===== src/rtl/comb_wb_regs.sv =====
// rtl/comb_wb_regs.sv - Wishbone register file and access sequencer for the combination core
module comb_wb_regs #(
    parameter int CHANNELS       = 16,
    parameter int CHANNEL_WIDTH  = 4,
    parameter int LUT_ADDR_WIDTH = 6,
    parameter int TIMEOUT        = 1024
) (
    input  logic                             clk,
    input  logic                             rst_n,
    input  logic                             wb_cyc_i,
    input  logic                             wb_stb_i,
    input  logic                             wb_we_i,
    input  logic [7:0]                       wb_adr_i,
    input  logic [31:0]                      wb_dat_i,
    output logic [31:0]                      wb_dat_o,
    output logic                             wb_ack_o,
    output logic [63:0]                      window,
    output logic [$clog2(CHANNELS+1)-1:0]    filter_min,
    output logic [$clog2(CHANNELS+1)-1:0]    filter_max,
    output logic [1:0]                       select_comb_fifo,
    output logic                             capture_enable,
    output logic                             start_reading,
    output logic                             reset_comb,
    input  logic                             reset_comb_done,
    output logic [1:0]                       lut_WrRd,
    output logic [LUT_ADDR_WIDTH-1:0]        lut_addr,
    output logic [CHANNEL_WIDTH:0]           lut_dat_i,
    input  logic [CHANNEL_WIDTH:0]           lut_dat_o,
    input  logic                             lut_ack,
    output logic                             ready_i,
    input  logic                             comb_out_vd,
    input  logic [31:0]                      comb_count
);
    localparam int FW = $clog2(CHANNELS + 1);
    localparam int TW = $clog2(TIMEOUT + 1);
    localparam logic [31:0]   ID_WORD  = 32'h636F6D62;
    localparam logic [TW-1:0] TMO_LAST = TW'(TIMEOUT - 1);

    typedef enum logic [2:0] {S_IDLE, S_LUT, S_RES, S_RST, S_ACK} state_t;
    state_t state, next_state;

    logic [TW-1:0]          tmo_cnt;
    logic [31:0]            dat_q;
    logic [31:0]            rd_mux;
    logic                   lut_err;
    logic [CHANNEL_WIDTH:0] lut_rdata;
    logic                   req;
    logic                   go_reg, go_rst, go_lut, go_res;
    logic                   lut_done, lut_tmo, res_done, res_tmo;

    assign req      = wb_cyc_i & wb_stb_i;
    // ack is dropped if the master abandoned the cycle while a slow access finished
    assign wb_ack_o = wb_cyc_i && (state == S_ACK || state == S_RST);
    assign ready_i  = (state == S_RES);
    assign wb_dat_o = dat_q;

    always_comb begin
        next_state = state;
        go_reg     = 1'b0;
        go_rst     = 1'b0;
        go_lut     = 1'b0;
        go_res     = 1'b0;
        lut_done   = 1'b0;
        lut_tmo    = 1'b0;
        res_done   = 1'b0;
        res_tmo    = 1'b0;
        case (state)
            S_IDLE: begin
                if (req) begin
                    if (wb_we_i && wb_adr_i == 8'h07 && wb_dat_i[0]) begin
                        go_rst     = 1'b1;
                        next_state = S_RST;
                    end else if (wb_we_i && wb_adr_i == 8'h08) begin
                        if (!reset_comb) begin
                            go_lut     = 1'b1;
                            next_state = S_LUT;
                        end
                    end else if (!wb_we_i && wb_adr_i == 8'h0F) begin
                        if (!reset_comb) begin
                            if (start_reading) begin
                                go_res     = 1'b1;
                                next_state = S_RES;
                            end else begin
                                go_reg     = 1'b1;
                                next_state = S_ACK;
                            end
                        end
                    end else begin
                        go_reg     = 1'b1;
                        next_state = S_ACK;
                    end
                end
            end
            S_LUT: begin
                if (lut_ack) begin
                    lut_done   = 1'b1;
                    next_state = S_ACK;
                end else if (tmo_cnt == TMO_LAST) begin
                    lut_tmo    = 1'b1;
                    next_state = S_ACK;
                end
            end
            S_RES: begin
                if (comb_out_vd) begin
                    res_done   = 1'b1;
                    next_state = S_ACK;
                end else if (tmo_cnt == TMO_LAST) begin
                    res_tmo    = 1'b1;
                    next_state = S_ACK;
                end
            end
            S_RST:   next_state = S_IDLE;
            S_ACK:   next_state = S_IDLE;
            default: next_state = S_IDLE;
        endcase
    end

    always_ff @(posedge clk or negedge rst_n) begin
        if (!rst_n) state <= S_IDLE;
        else        state <= next_state;
    end

    always_comb begin
        rd_mux = '0;
        case (wb_adr_i)
            8'h00:   rd_mux = ID_WORD;
            8'h01:   rd_mux = window[31:0];
            8'h02:   rd_mux = window[63:32];
            8'h03:   rd_mux = {{(16-FW){1'b0}}, filter_max, {(16-FW){1'b0}}, filter_min};
            8'h04:   rd_mux = {30'h0, select_comb_fifo};
            8'h05:   rd_mux = {31'h0, capture_enable};
            8'h06:   rd_mux = {31'h0, start_reading};
            8'h07:   rd_mux = {31'h0, reset_comb};
            8'h08:   rd_mux = {lut_err, 15'h0, lut_rdata[CHANNEL_WIDTH],
                               {(15-CHANNEL_WIDTH){1'b0}}, lut_rdata[CHANNEL_WIDTH-1:0]};
            default: rd_mux = '0;
        endcase
    end

    always_ff @(posedge clk or negedge rst_n) begin
        if (!rst_n) begin
            tmo_cnt          <= '0;
            dat_q            <= '0;
            window           <= '0;
            filter_min       <= '0;
            filter_max       <= FW'(CHANNELS);
            select_comb_fifo <= 2'b10;
            capture_enable   <= 1'b0;
            start_reading    <= 1'b0;
            reset_comb       <= 1'b0;
            lut_WrRd         <= 2'b00;
            lut_addr         <= '0;
            lut_dat_i        <= '0;
            lut_rdata        <= '0;
            lut_err          <= 1'b0;
        end else begin
            if (go_lut || go_res)
                tmo_cnt <= '0;
            else if (state == S_LUT || state == S_RES)
                tmo_cnt <= tmo_cnt + TW'(1);

            if (go_reg) begin
                dat_q <= wb_we_i ? 32'h0 : rd_mux;
                if (wb_we_i) begin
                    case (wb_adr_i)
                        8'h01: window[31:0]     <= wb_dat_i;
                        8'h02: window[63:32]    <= wb_dat_i;
                        8'h03: begin
                            filter_max <= wb_dat_i[16 +: FW];
                            filter_min <= wb_dat_i[FW-1:0];
                        end
                        8'h04: select_comb_fifo <= wb_dat_i[1:0];
                        8'h05: capture_enable   <= wb_dat_i[0];
                        8'h06: start_reading    <= wb_dat_i[0];
                        default: ;
                    endcase
                end
            end

            // a new reset request wins over a completion seen in the same cycle
            if (go_rst) begin
                reset_comb     <= 1'b1;
                capture_enable <= 1'b0;
                dat_q          <= '0;
            end else if (reset_comb && reset_comb_done) begin
                reset_comb <= 1'b0;
            end

            if (go_lut) begin
                lut_WrRd  <= (wb_dat_i[31:30] == 2'b10) ? 2'b10 : 2'b01;
                lut_addr  <= wb_dat_i[16 +: LUT_ADDR_WIDTH];
                lut_dat_i <= {wb_dat_i[15], wb_dat_i[CHANNEL_WIDTH-1:0]};
                dat_q     <= '0;
            end
            if (lut_done) begin
                if (lut_WrRd == 2'b01) lut_rdata <= lut_dat_o;
                lut_err  <= 1'b0;
                lut_WrRd <= 2'b00;
            end
            if (lut_tmo) begin
                lut_err  <= 1'b1;
                lut_WrRd <= 2'b00;
            end

            if (res_done) dat_q <= comb_count;
            if (res_tmo)  dat_q <= 32'hFFFF_FFFF;
        end
    end
endmodule


===== config.mk =====
export PLATFORM = asap7
export DESIGN_NAME = comb_wb_regs
export DESIGN_NICKNAME = d
export VERILOG_FILES = /design/src/rtl/comb_wb_regs.sv
export SDC_FILE = /design/constraint.sdc
export NUM_CORES = 1
export LEC_CHECK = 0
export ABC_AREA = 1
export BUFFER_PORTS_ARGS = -buffer_cell BUFx2_ASAP7_75t_R
export CORE_UTILIZATION = 45
export CORNER = WC
export DETAILED_ROUTE_END_ITERATION = 10
export PLACE_DENSITY_LB_ADDON = 0.12
export RECOVER_POWER = 50
export SETUP_SLACK_MARGIN = 20.0
export SYNTH_ARGS = -nofsm -noshare
export SYNTH_HDL_FRONTEND = slang
export SYNTH_SLANG_ARGS = --single-unit

===== constraint.sdc =====
# times in ps, capacitances in fF
create_clock -name clk -period 660 [get_ports clk]
set_clock_uncertainty 20 [all_clocks]
set_input_delay 132 -clock clk [delete_from_list [all_inputs] [get_ports clk]]
set_output_delay 132 -clock clk [all_outputs]
set_load 1 [all_outputs]

==> flow_metrics.env, run 1 <==
export IMPL_status="finished with violations"
export IMPL_failed_checks="slew limit"
export IMPL_cpPeakStageDelay_ps=122
export IMPL_grt_use_total_pct=10.2
export IMPL_die_x_extent_um=19.5
export IMPL_tightestPinTransition_ps=485
export IMPL_synth_async_reset_ratio_pct=100
export IMPL_number_of_distinct_library_cells_after_synthesis=35
export IMPL_die_area_um2=379
export IMPL_critical_path_cell_chain="NAND3x2 > INVx1 > NAND2x1 > AOI21x1 > NAND2x2 > NOR2x2 > NAND2x2 > BUFx8 > NAND2x1 > OAI21x1"
export IMPL_hold_viol_final=0
export IMPL_power_share_clock_pct=50.8
export IMPL_top_usage_layer="M2"
export IMPL_synth_ff_type="DFFASRHQNx1_ASAP7_75t_R"
export IMPL_post_synth_most_frequent_cells="OAI21x1_ASAP7_75t_R, INVx1_ASAP7_75t_R, DFFASRHQNx1_ASAP7_75t_R"
export IMPL_power_ir_vdd_worst_uv=1210
export IMPL_cts_htree_levels=4
export IMPL_drt_iter0_markers=108
export IMPL_cts_sink_count=144
export IMPL_timing_rr_end="window[0]"
export IMPL_min_period_over_period_pct=93.2
export IMPL_setup_worst_path_end_class="flip-flop"
export IMPL_diodes=0
export IMPL_maxSlewViolCount=127
export IMPL_route_vias_total=9691
export IMPL_timing_critical_path_from="state[0]"
export IMPL_total_switching_power_mw=0.134
export IMPL_synth_yosys_seq_area_share_pct=39.8
export IMPL_synth_largest_type_area_fraction_pct=39.8
export IMPL_cts_path_max_buffers=2
export IMPL_finish_net_count=1434
export IMPL_clk_pin_slew_worst_paths_ps=24
export IMPL_critical_path_arrival_ps=682
export IMPL_timing_setup_critical_path_class="flip-flop to flip-flop"
export IMPL_global_route_usage_m2_pct=25.2
export IMPL_placedInstanceArea_um2=160
export IMPL_route_detailed_wl_per_inst_um=2.09
export IMPL_detail_route_wirelength_um=3120
export IMPL_worst_hold_path_type="input port to flip-flop"
export IMPL_period_needed_ps=615
export IMPL_fin_tns_setup_ps=0
export IMPL_gp_congestion=0.586
export IMPL_grtUsagem3_pct=18.8
export IMPL_numCtsBuffers=17
export IMPL_drc=0
export IMPL_io_buffer_count=210
export IMPL_grt_util_m4_pct=3.14
export IMPL_worst_hold_slack_ps=16.4
export IMPL_synthesis_area_um2=137
export IMPL_synth_cells=994
export IMPL_comb_power_share_pct=15.7
export IMPL_critical_path_max_fanout=30
export IMPL_worstPathRequired_ps=727
export IMPL_postSynthRegisterBits=144
export IMPL_first_global_vias=9035
export IMPL_final_cell_area_um2=166
export IMPL_finalSetupViolCount=0
export IMPL_seqPwrFrac_pct=33.5
export IMPL_vias_per_cell=6.50
export IMPL_cts_root_buffer_cell="BUFx4_ASAP7_75t_R"
export IMPL_drive_gt1_share_pct=29.4
export IMPL_worst_setup_start_kind="flip-flop"
export IMPL_leakage_nw=2020
export IMPL_starting_density_of_the_core_pct=45.6
export IMPL_clock_latency_ps=126
export IMPL_maxCapViolCount=0
export IMPL_place_detailed_hpwl_um=2480
export IMPL_max_clock_freq_mhz=1630
export IMPL_area_growth_synth_to_final_pct=20.9
export IMPL_tritoncts="done"
export IMPL_grt_first_pass_wirelength_um=4830
export IMPL_timing_slew_headroom_pct=-51.5
export IMPL_yosys_warnings=1
export IMPL_post_synth_top_count_cell="OAI21x1_ASAP7_75t_R"
export IMPL_io_pins=211
export IMPL_rr_startpoint="state[0]"
export IMPL_yosys_top_cells_area="DFFASRHQNx1_ASAP7_75t_R, OAI21x1_ASAP7_75t_R, NAND2x2_ASAP7_75t_R"
export IMPL_worst_r2r_cell_count=10
export IMPL_p_per_area_nw_per_um2=2330
export IMPL_largest_area_contributor_in_the_synthesized_netlist="DFFASRHQNx1_ASAP7_75t_R"
export IMPL_fp_rows=64
export IMPL_rsz0062_at_grt="false"
export IMPL_overflow=0
export IMPL_synth_avg_cell_area_um2=0.138
export IMPL_die_height_um=19.5
export IMPL_crit_end="window[0]"
export IMPL_slack_of_the_worst_reg_to_reg_path_ps=45
export IMPL_placeableCoreArea_um2=300
export IMPL_drt_pass1_iterations=4
export IMPL_antenna_left=0
export IMPL_pin_count_of_the_biggest_net_entering_global_routing=67
export IMPL_cp_max_delay_cell="DFFASRHQNx1_ASAP7_75t_R"
export IMPL_power_switching_fraction_pct=34.7
export IMPL_intPower_mw=0.250
[critical path: cells and delay by family (launching register included)]
kind                   cells  cell delay, ps
AOI/OAI and AO/OA          2              57
buffers and inverters      2             116
DFF                        1             122
and+or+nand+nor            6             247
[registers in the layout, indices dropped and copies added, names as in the netlist]
name	cells
capture_enable	1
filter_max	5
filter_min	5
lut_WrRd	2
lut_addr	6
lut_dat_i	5
lut_err	1
lut_rdata	5
reset_comb	1
select_comb_fifo	2
start_reading	1
state	3
tmo_cnt	11
wb_dat_o	32
window	64
[power groups by stage]
stage               sequential [mW]  clock, mW  combinational, mW
detailed placement            0.132          0             0.0610
finish                        0.129      0.196             0.0606
floorplan                     0.132          0             0.0414
CTS                           0.129      0.198             0.0613
global route                  0.129      0.205             0.0643
global placement              0.132          0             0.0609
[logic make-up after synthesis]
kind of cell	Yosys count	share of synthesized area, %
XOR/XNOR	2	0.234
flip-flops	144	39.8
AND/OR/NAND/NOR	340	27.6
buffers and inverters	247	10.5
other	1	0.0319
AO/OA/AOI/OAI	260	21.8
[per-stage QoR]
step / util, % / setup WS (ps) / total power [mW] / std cells
CTS: 55.3 / 43.5 / 0.389 / 1489
detailed placement: 53.4 / 9.64 / 0.193 / 1455
finish: 55.2 / 44.7 / 0.386 / 1490
global route: 55.2 / 21.6 / 0.399 / 1490
floorplan: - / 87.0 / 0.173 / 1137
global placement: 53.4 / 17.2 / 0.193 / 1455
[cells in the final DEF, fill, tap and decap left out, types with 2 or more instances in the layout]
cell,n
OA21x2_ASAP7_75t_R,5
XOR2x2_ASAP7_75t_R,2
BUFx2_ASAP7_75t_R,226
NAND3x1_ASAP7_75t_R,34
AOI22x1_ASAP7_75t_R,2
BUFx8_ASAP7_75t_R,3
BUFx5_ASAP7_75t_R,3
AOI21x1_ASAP7_75t_R,20
NOR3x1_ASAP7_75t_R,12
INVx3_ASAP7_75t_R,4
OAI21x1_ASAP7_75t_R,199
BUFx10_ASAP7_75t_R,17
OAI22x1_ASAP7_75t_R,6
NOR3x2_ASAP7_75t_R,2
NAND2x1_ASAP7_75t_R,98
INVx5_ASAP7_75t_R,5
NAND2x2_ASAP7_75t_R,63
NOR2x2_ASAP7_75t_R,7
CKINVDCx5p33_ASAP7_75t_R,2
AND3x1_ASAP7_75t_R,19
BUFx3_ASAP7_75t_R,4
OR3x1_ASAP7_75t_R,3
OA211x2_ASAP7_75t_R,3
NOR2x1_ASAP7_75t_R,68
AO21x1_ASAP7_75t_R,22
TIEHIx1_ASAP7_75t_R,144
DFFASRHQNx1_ASAP7_75t_R,144
AND2x2_ASAP7_75t_R,31
BUFx6f_ASAP7_75t_R,10
INVx1_ASAP7_75t_R,187
INVx6_ASAP7_75t_R,2
INVx2_ASAP7_75t_R,7
[layer usage]
metal / wire length [um] / vias up / share of wire [%]
M7: 0 / - / 0
M4: 252 / 131 / 8.1
M3: 1430 / 541 / 46
M2: 1310 / 5362 / 42
M1: - / 3657 / -
M5: 124 / 0 / 4.0
M6: 0 / 0 / 0
[cell type report]
type                    instances  area, um2
flip-flops and latches        144       54.6
fillers                      1835        135
multi-input cells             602       68.1
inverters                     196       8.73
repair buffers                244       18.8
well taps                     128       3.73
clock inverters                12       1.62
tie cells                     144       6.30
clock buffers                  20       3.92
[worst min-delay path by stage]
stage,from,endpoint,depth (start not counted)
after floorplan,wb_dat_o[2],wb_dat_o[2],1
after global placement,wb_dat_o[2],wb_dat_o[2],1
after detailed placement,wb_dat_o[15],wb_dat_o[15],1
after CTS,lut_dat_o[4],lut_rdata[4],2
after global routing,lut_dat_o[0],lut_rdata[0],2
final,lut_dat_o[0],lut_rdata[0],2
[repair_timing]
item,4_1_cts,5_1_grt
setup endpoints to repair,0,5
endpoints found under the hold margin,11,0
setup buffers,0,1
hold buffers,2,0
resized for setup,0,1
(Power assumes the default switching activity.)
==> run 2, diff against run 1 <==
==> constraint.sdc (replaced) <==
# times in ps, capacitances in fF
create_clock -name clk -period 660 [get_ports clk]
set_clock_uncertainty 20 [all_clocks]
set_input_delay 33 -clock clk [delete_from_list [all_inputs] [get_ports clk]]
set_output_delay 33 -clock clk [all_outputs]
set_load 1 [all_outputs]
==> run 2 against run 1 <==
  * The run still ends with slew limit unresolved
  * Global-route usage increased by 0.94 points
  * Core utilization increased by 6.4 points
  * First-iteration DRC count increased by 44%
  * Cell count increased by 18%
  * Critical path depth increased by 1
  * Clock power increased by 8%
  * Hold slack got worse by 13 ps
  * Power increased by 8.3%
  * Combinational power increased by 28%
  * Clock-buffer cell count increased by 5
  * Sequential power about the same
==> flow_metrics.env, run 2 (synthesized netlist as in run 1, its figures left out) <==
export IMPL_die_area_um2=379
export IMPL_place_detailed_hpwl_um=2440
export IMPL_seqPwrFrac_pct=30.9
export IMPL_fp_rows=64
export IMPL_diodes=0
export IMPL_antenna_left=0
export IMPL_vias_per_cell=6.22
export IMPL_intPower_mw=0.284
export IMPL_drc=0
export IMPL_rsz0062_at_grt="true"
export IMPL_starting_density_of_the_core_pct=45.6
export IMPL_total_power_mw=0.418
export IMPL_cts_sink_count=144
export IMPL_io_buffer_count=210
export IMPL_cts_root_buffer_cell="BUFx4_ASAP7_75t_R"
export IMPL_path_buf_inv=3
export IMPL_overflow=0
export IMPL_area_growth_synth_to_final_pct=34.9
export IMPL_cp_max_delay_cell="DFFASRHQNx1_ASAP7_75t_R"
export IMPL_final_cell_mix="BUFx2_ASAP7_75t_R, OAI21x1_ASAP7_75t_R, INVx1_ASAP7_75t_R, DFFASRHQNx1_ASAP7_75t_R, TIEHIx1_ASAP7_75t_R"
export IMPL_leakage_nw=2320
export IMPL_die_x_extent_um=19.5
export IMPL_clk_pin_slew_worst_paths_ps=24
export IMPL_pin_count_of_the_biggest_net_entering_global_routing=78
export IMPL_setup_worst_path_end_class="flip-flop"
export IMPL_fin_tns_setup_ps=0
export IMPL_tightestPinTransition_ps=556
export IMPL_largest_register_ff_count=64
export IMPL_placeableCoreArea_um2=300
export IMPL_numCtsBuffers=17
export IMPL_grt_first_pass_wirelength_um=5350
export IMPL_drt_pass1_iterations=3
export IMPL_critical_path_max_fanout=28
export IMPL_timing_setup_critical_path_class="flip-flop to flip-flop"
export IMPL_cts_htree_levels=4
export IMPL_setup_slack_ps=36.9
export IMPL_die_height_um=19.5
export IMPL_detail_route_wirelength_um=3380
export IMPL_drt_iter0_markers=155
export IMPL_power_switching_fraction_pct=31.6
export IMPL_max_clock_freq_mhz=1600
export IMPL_worstPathRequired_ps=734
export IMPL_timing_slew_headroom_pct=-73.8
export IMPL_finalSetupViolCount=0
export IMPL_critical_path_cell_chain="NAND3x2 > INVx1 > NAND2x1 > AOI21x1 > NAND2x2 > NOR2x2 > NAND2x2 > BUFx10 > NAND2x2 > OAI21x1 > BUFx2"
export IMPL_drive_gt1_share_pct=40.7
export IMPL_failed_checks="slew limit"
export IMPL_power_share_clock_pct=50.5
export IMPL_cpMostUsedCell="NAND2x2_ASAP7_75t_R"
export IMPL_maxCapViolCount=0
export IMPL_finish_net_count=1699
export IMPL_worst_setup_start_kind="flip-flop"
export IMPL_mostFrequentLayoutCell="BUFx2_ASAP7_75t_R"
export IMPL_status="finished with violations"
export IMPL_route_vias_total=10900
export IMPL_comb_power_share_pct=18.6
export IMPL_worst_hold_path_type="input port to flip-flop"
export IMPL_cts_path_max_buffers=2
export IMPL_power_ir_vdd_worst_uv=1240
export IMPL_route_detailed_wl_per_inst_um=1.92
export IMPL_hold_viol_final=0
export IMPL_cpPeakStageDelay_ps=121
export IMPL_maxSlewViolCount=78
export IMPL_grt_use_total_pct=11.1
export IMPL_period_needed_ps=623
export IMPL_gp_congestion=0.583
export IMPL_critical_path_arrival_ps=697
export IMPL_tritoncts="done"
export IMPL_total_switching_power_mw=0.132
export IMPL_first_global_vias=10300
export IMPL_p_per_area_nw_per_um2=2260
export IMPL_clock_latency_ps=127
export IMPL_min_period_over_period_pct=94.4
export IMPL_critical_path_top_delay_family="simple AND/OR/NAND/NOR gates"
export IMPL_registers_top_by_ff_count="window"
export IMPL_dp_slack_ps=38.5
export IMPL_io_pins=211
run 2: cell types whose count changed in the layout (fill, tap and decap cells not counted), sizes merged:
cell / previous run / this run
INV: 206 / 203
BUF: 264 / 534
CKINVDC: 2 / 0
run 2: through the flow:
stage / util, % / cells / instance area (um2) / hold slack, ps
after global routing: 61.6 / 1755 / 185 / 0.484
after detailed placement: 53.2 / 1450 / 160 / 33.0
after floorplan: - / 1137 / 143 / -29.8
final: 61.6 / 1755 / 185 / 3.25
after global placement: 53.2 / 1450 / 160 / 31.6
after CTS: 61.6 / 1752 / 185 / 0.0910
run 2: final cells by class:
type / count / area [um2]
Clock buffer: 25 / 4.94
Clock inverter: 7 / 0.714
Fill cell: 1702 / 115
Inverter: 196 / 8.70
Multi-Input combinational cell: 602 / 68.1
Sequential cell: 144 / 54.6
Tap cell: 128 / 3.73
Tie cell: 144 / 6.30
Timing Repair Buffer: 509 / 38.0
run 2: per-layer routing:
layer  track usage (%)  routed length, um  share of wire, %
M4                3.64                314               9.3
M7                   0                  0                 0
M6                   0                  0                 0
M3                21.8               1630                48
M5                2.79                115               3.4
M2                26.2               1320                39
run 2: final timing paths:
| kind | startpoint | slack (ps) | cells after the start | end |
|---|---|---|---|---|
| setup / recovery | state[0] | 37 | 11 | window[28] |
| hold / removal | comb_count[1] | 3 | 7 | wb_dat_o[1] |
| setup reg to reg | state[0] | 37 | 11 | window[28] |
| hold reg to reg | wb_dat_o[31] | 61 | 1 | wb_dat_o[31] |
| max in group asynchronous | rst_n | 233 | 6 | select_comb_fifo[1] |
| min in group asynchronous | rst_n | 51 | 6 | window[13] |
run 2: power by group through the flow:
stage / sequential (mW) / clock [mW] / combinational (mW)
floorplan: 0.132 / 0 / 0.0414
global placement: 0.132 / 0 / 0.0601
detailed placement: 0.132 / 0 / 0.0604
CTS: 0.129 / 0.213 / 0.0778
global route: 0.130 / 0.220 / 0.0820
finish: 0.129 / 0.211 / 0.0778
run 2: worst register-to-register path: stages, from the launching register on:
cell and delay (ps):
DFFASRHQNx1_ASAP7_75t_R 121, NAND3x2_ASAP7_75t_R 49, INVx1_ASAP7_75t_R 44, NAND2x1_ASAP7_75t_R 43, AOI21x1_ASAP7_75t_R 40, NAND2x2_ASAP7_75t_R 45
NOR2x2_ASAP7_75t_R 45, NAND2x2_ASAP7_75t_R 35, BUFx10_ASAP7_75t_R 63, NAND2x2_ASAP7_75t_R 38, OAI21x1_ASAP7_75t_R 15, BUFx2_ASAP7_75t_R 33
run 2: what timing repair did:
item | in CTS | in global routing
setup buffers | 0 | 2
endpoints found under the hold margin | 210 | 6
hold buffers | 270 | 1
endpoints found under the setup margin | 0 | 19
==> run 3, diff against run 2 <==
Settings changed: HOLD_SLACK_MARGIN set to 8.0.
==> run 3 against run 2 <==
  * The run still ends with slew limit unresolved
  * Die area did not move
  * Critical endpoint unchanged
  * Critical path depth stayed put
  * Sequential share of layout area shrank 0.13 points
  * Wire length is 1.1% higher
  * Sequential power hardly changed
  * Clock-buffer cell count did not move
  * Core utilization rose by 0.27 points
  * Non-clock buffer count grew 11
==> flow_metrics.env, run 3 (synthesized netlist as in run 1, its figures left out) <==
export IMPL_status="finished with violations"
export IMPL_failed_checks="slew limit"
export IMPL_cts_root_buffer_cell="BUFx4_ASAP7_75t_R"
export IMPL_min_period_over_period_pct=94.7
export IMPL_critical_path_max_fanout=28
export IMPL_slack_of_the_worst_reg_to_reg_path_ps=35
export IMPL_power_ir_vdd_worst_uv=1230
export IMPL_finalSetupViolCount=0
export IMPL_critical_path_arrival_ps=699
export IMPL_worst_hold_path_type="input port to flip-flop"
export IMPL_final_cell_mix="BUFx2_ASAP7_75t_R, OAI21x1_ASAP7_75t_R, INVx1_ASAP7_75t_R, DFFASRHQNx1_ASAP7_75t_R, TIEHIx1_ASAP7_75t_R"
export IMPL_comb_power_share_pct=18.8
export IMPL_worst_r2r_cell_count=11
export IMPL_hold_viol_final=0
export IMPL_area_growth_synth_to_final_pct=35.5
export IMPL_route_vias_total=10900
export IMPL_cpMostUsedCell="NAND2x2_ASAP7_75t_R"
export IMPL_timing_slew_headroom_pct=-75.2
export IMPL_numCtsBuffers=17
export IMPL_leakage_nw=2330
export IMPL_clock_latency_ps=127
export IMPL_worstPathRequired_ps=734
export IMPL_wl_m2_um=1330
export IMPL_tritoncts="done"
export IMPL_drc=0
export IMPL_finish_net_count=1710
export IMPL_io_pins=211
export IMPL_place_detailed_hpwl_um=2440
export IMPL_detail_route_wirelength_um=3410
export IMPL_total_switching_power_mw=0.133
export IMPL_dr_wl_m4_um=315
export IMPL_timing_setup_critical_path_class="flip-flop to flip-flop"
export IMPL_critical_path_top_delay_family="simple AND/OR/NAND/NOR gates"
export IMPL_power_switching_fraction_pct=31.7
export IMPL_pin_count_of_the_biggest_net_entering_global_routing=78
export IMPL_total_power_mw=0.419
export IMPL_setup_worst_path_end_class="flip-flop"
export IMPL_tightestPinTransition_ps=561
export IMPL_cts_path_max_buffers=2
export IMPL_placeableCoreArea_um2=300
export IMPL_drive_gt1_share_pct=41.1
export IMPL_intPower_mw=0.284
export IMPL_rr_startpoint="state[0]"
export IMPL_maxSlewViolCount=78
export IMPL_critical_path_cell_chain="NAND3x2 > INVx1 > NAND2x1 > AOI21x1 > NAND2x2 > NOR2x2 > NAND2x2 > BUFx10 > NAND2x2 > OAI21x1 > BUFx2"
export IMPL_drt_iter0_markers=160
export IMPL_nFillCells=1704
export IMPL_timing_rr_end="window[28]"
export IMPL_m3WireLength_um=1640
export IMPL_grt_first_pass_wirelength_um=5390
export IMPL_rsz0062_at_grt="true"
export IMPL_power_share_clock_pct=50.4
export IMPL_route_detailed_wl_per_inst_um=1.93
export IMPL_worst_hold_slack_ps=13.4
export IMPL_diodes=0
export IMPL_io_buffer_count=210
export IMPL_seqPwrFrac_pct=30.8
export IMPL_cts_sink_count=144
export IMPL_period_needed_ps=625
export IMPL_registers_top_by_ff_count="window"
export IMPL_holdPathEnd="wb_dat_o[16]"
export IMPL_grt_use_total_pct=11.2
export IMPL_cts_htree_levels=4
export IMPL_fin_tns_setup_ps=0
export IMPL_vias_per_cell=6.18
export IMPL_holdPathStages=7
export IMPL_drt_pass1_iterations=4
export IMPL_gp_congestion=0.583
export IMPL_cp_max_delay_cell="DFFASRHQNx1_ASAP7_75t_R"
export IMPL_holdCritStartpoint="comb_out_vd"
export IMPL_cpPeakStageDelay_ps=121
export IMPL_die_height_um=19.5
export IMPL_largest_register_ff_count=64
export IMPL_clk_pin_slew_worst_paths_ps=23
export IMPL_die_x_extent_um=19.5
export IMPL_p_per_area_nw_per_um2=2260
export IMPL_fp_rows=64
export IMPL_overflow=0
export IMPL_mostFrequentLayoutCell="BUFx2_ASAP7_75t_R"
export IMPL_first_global_vias=10400
export IMPL_path_buf_inv=3
export IMPL_antenna_left=0
export IMPL_worst_setup_start_kind="flip-flop"
export IMPL_die_area_um2=379
export IMPL_max_clock_freq_mhz=1600
export IMPL_maxCapViolCount=0
export IMPL_starting_density_of_the_core_pct=45.6
==> run 3: tightest hold or removal path: cells and delay by family <==
kind	cells	cell delay [ps]
AO/OA/AOI/OAI	3	33
buffers and inverters	2	70
AND/OR/NAND/NOR	2	46
==> run 3: worst max-delay path by stage <==
stage	from	endpoint	slack [ps]	cells after the start
after floorplan	state[1]	window[32]	98	10
after global placement	state[1]	window[55]	46	10
after detailed placement	state[1]	window[55]	39	10
after CTS	state[1]	window[5]	24	11
after global routing	state[0]	window[28]	15	11
final	state[0]	window[28]	35	11
==> run 3: layout make-up <==
type	instances	area, um2	area share (%)
multi-input cells	602	68.1	36.6
flip-flops and latches	144	54.6	29.4
repair buffers	520	38.8	20.9
inverters	196	8.70	4.68
tie cells	144	6.30	3.39
clock buffers	25	4.94	2.66
well taps	128	3.73	2.01
clock inverters	7	0.714	0.385
==> run 3: through the flow <==
stage / area [um2] / util, % / cells / worst slack [ps]
final: 186 / 61.8 / 1766 / 35.1
after global routing: 186 / 61.8 / 1766 / 15.5
after CTS: 186 / 61.9 / 1763 / 24.0
after detailed placement: 160 / 53.2 / 1450 / 38.5
after global placement: 160 / 53.2 / 1450 / 46.3
after floorplan: 143 / - / 1137 / 97.7
==> run 3: power groups by stage <==
stage | registers (mW) | logic, mW | clock network (mW)
after global routing | 0.130 | 0.0829 | 0.220
after CTS | 0.129 | 0.0786 | 0.213
after detailed placement | 0.132 | 0.0604 | 0
final | 0.129 | 0.0787 | 0.211
after global placement | 0.132 | 0.0601 | 0
after floorplan | 0.132 | 0.0414 | 0
==> run 3: timing repair <==
| item | 4_1_cts | 5_1_grt |
|---|---|---|
| hold endpoints to repair | 210 | 2 |
| setup endpoints to repair | 0 | 19 |
| hold buffers | 281 | 1 |
| setup buffers | 0 | 2 |
==> run 3: metal layers <==
metal | vias to the layer above | part of all wire (%) | global-route usage, %
M1 | 4209 | - | -
M2 | 5955 | 39 | 26.4
M3 | 610 | 48 | 22.0
M4 | 136 | 9.2 | 3.74
M5 | 0 | 3.5 | 2.89
M6 | 0 | 0 | 0
M7 | - | 0 | 0
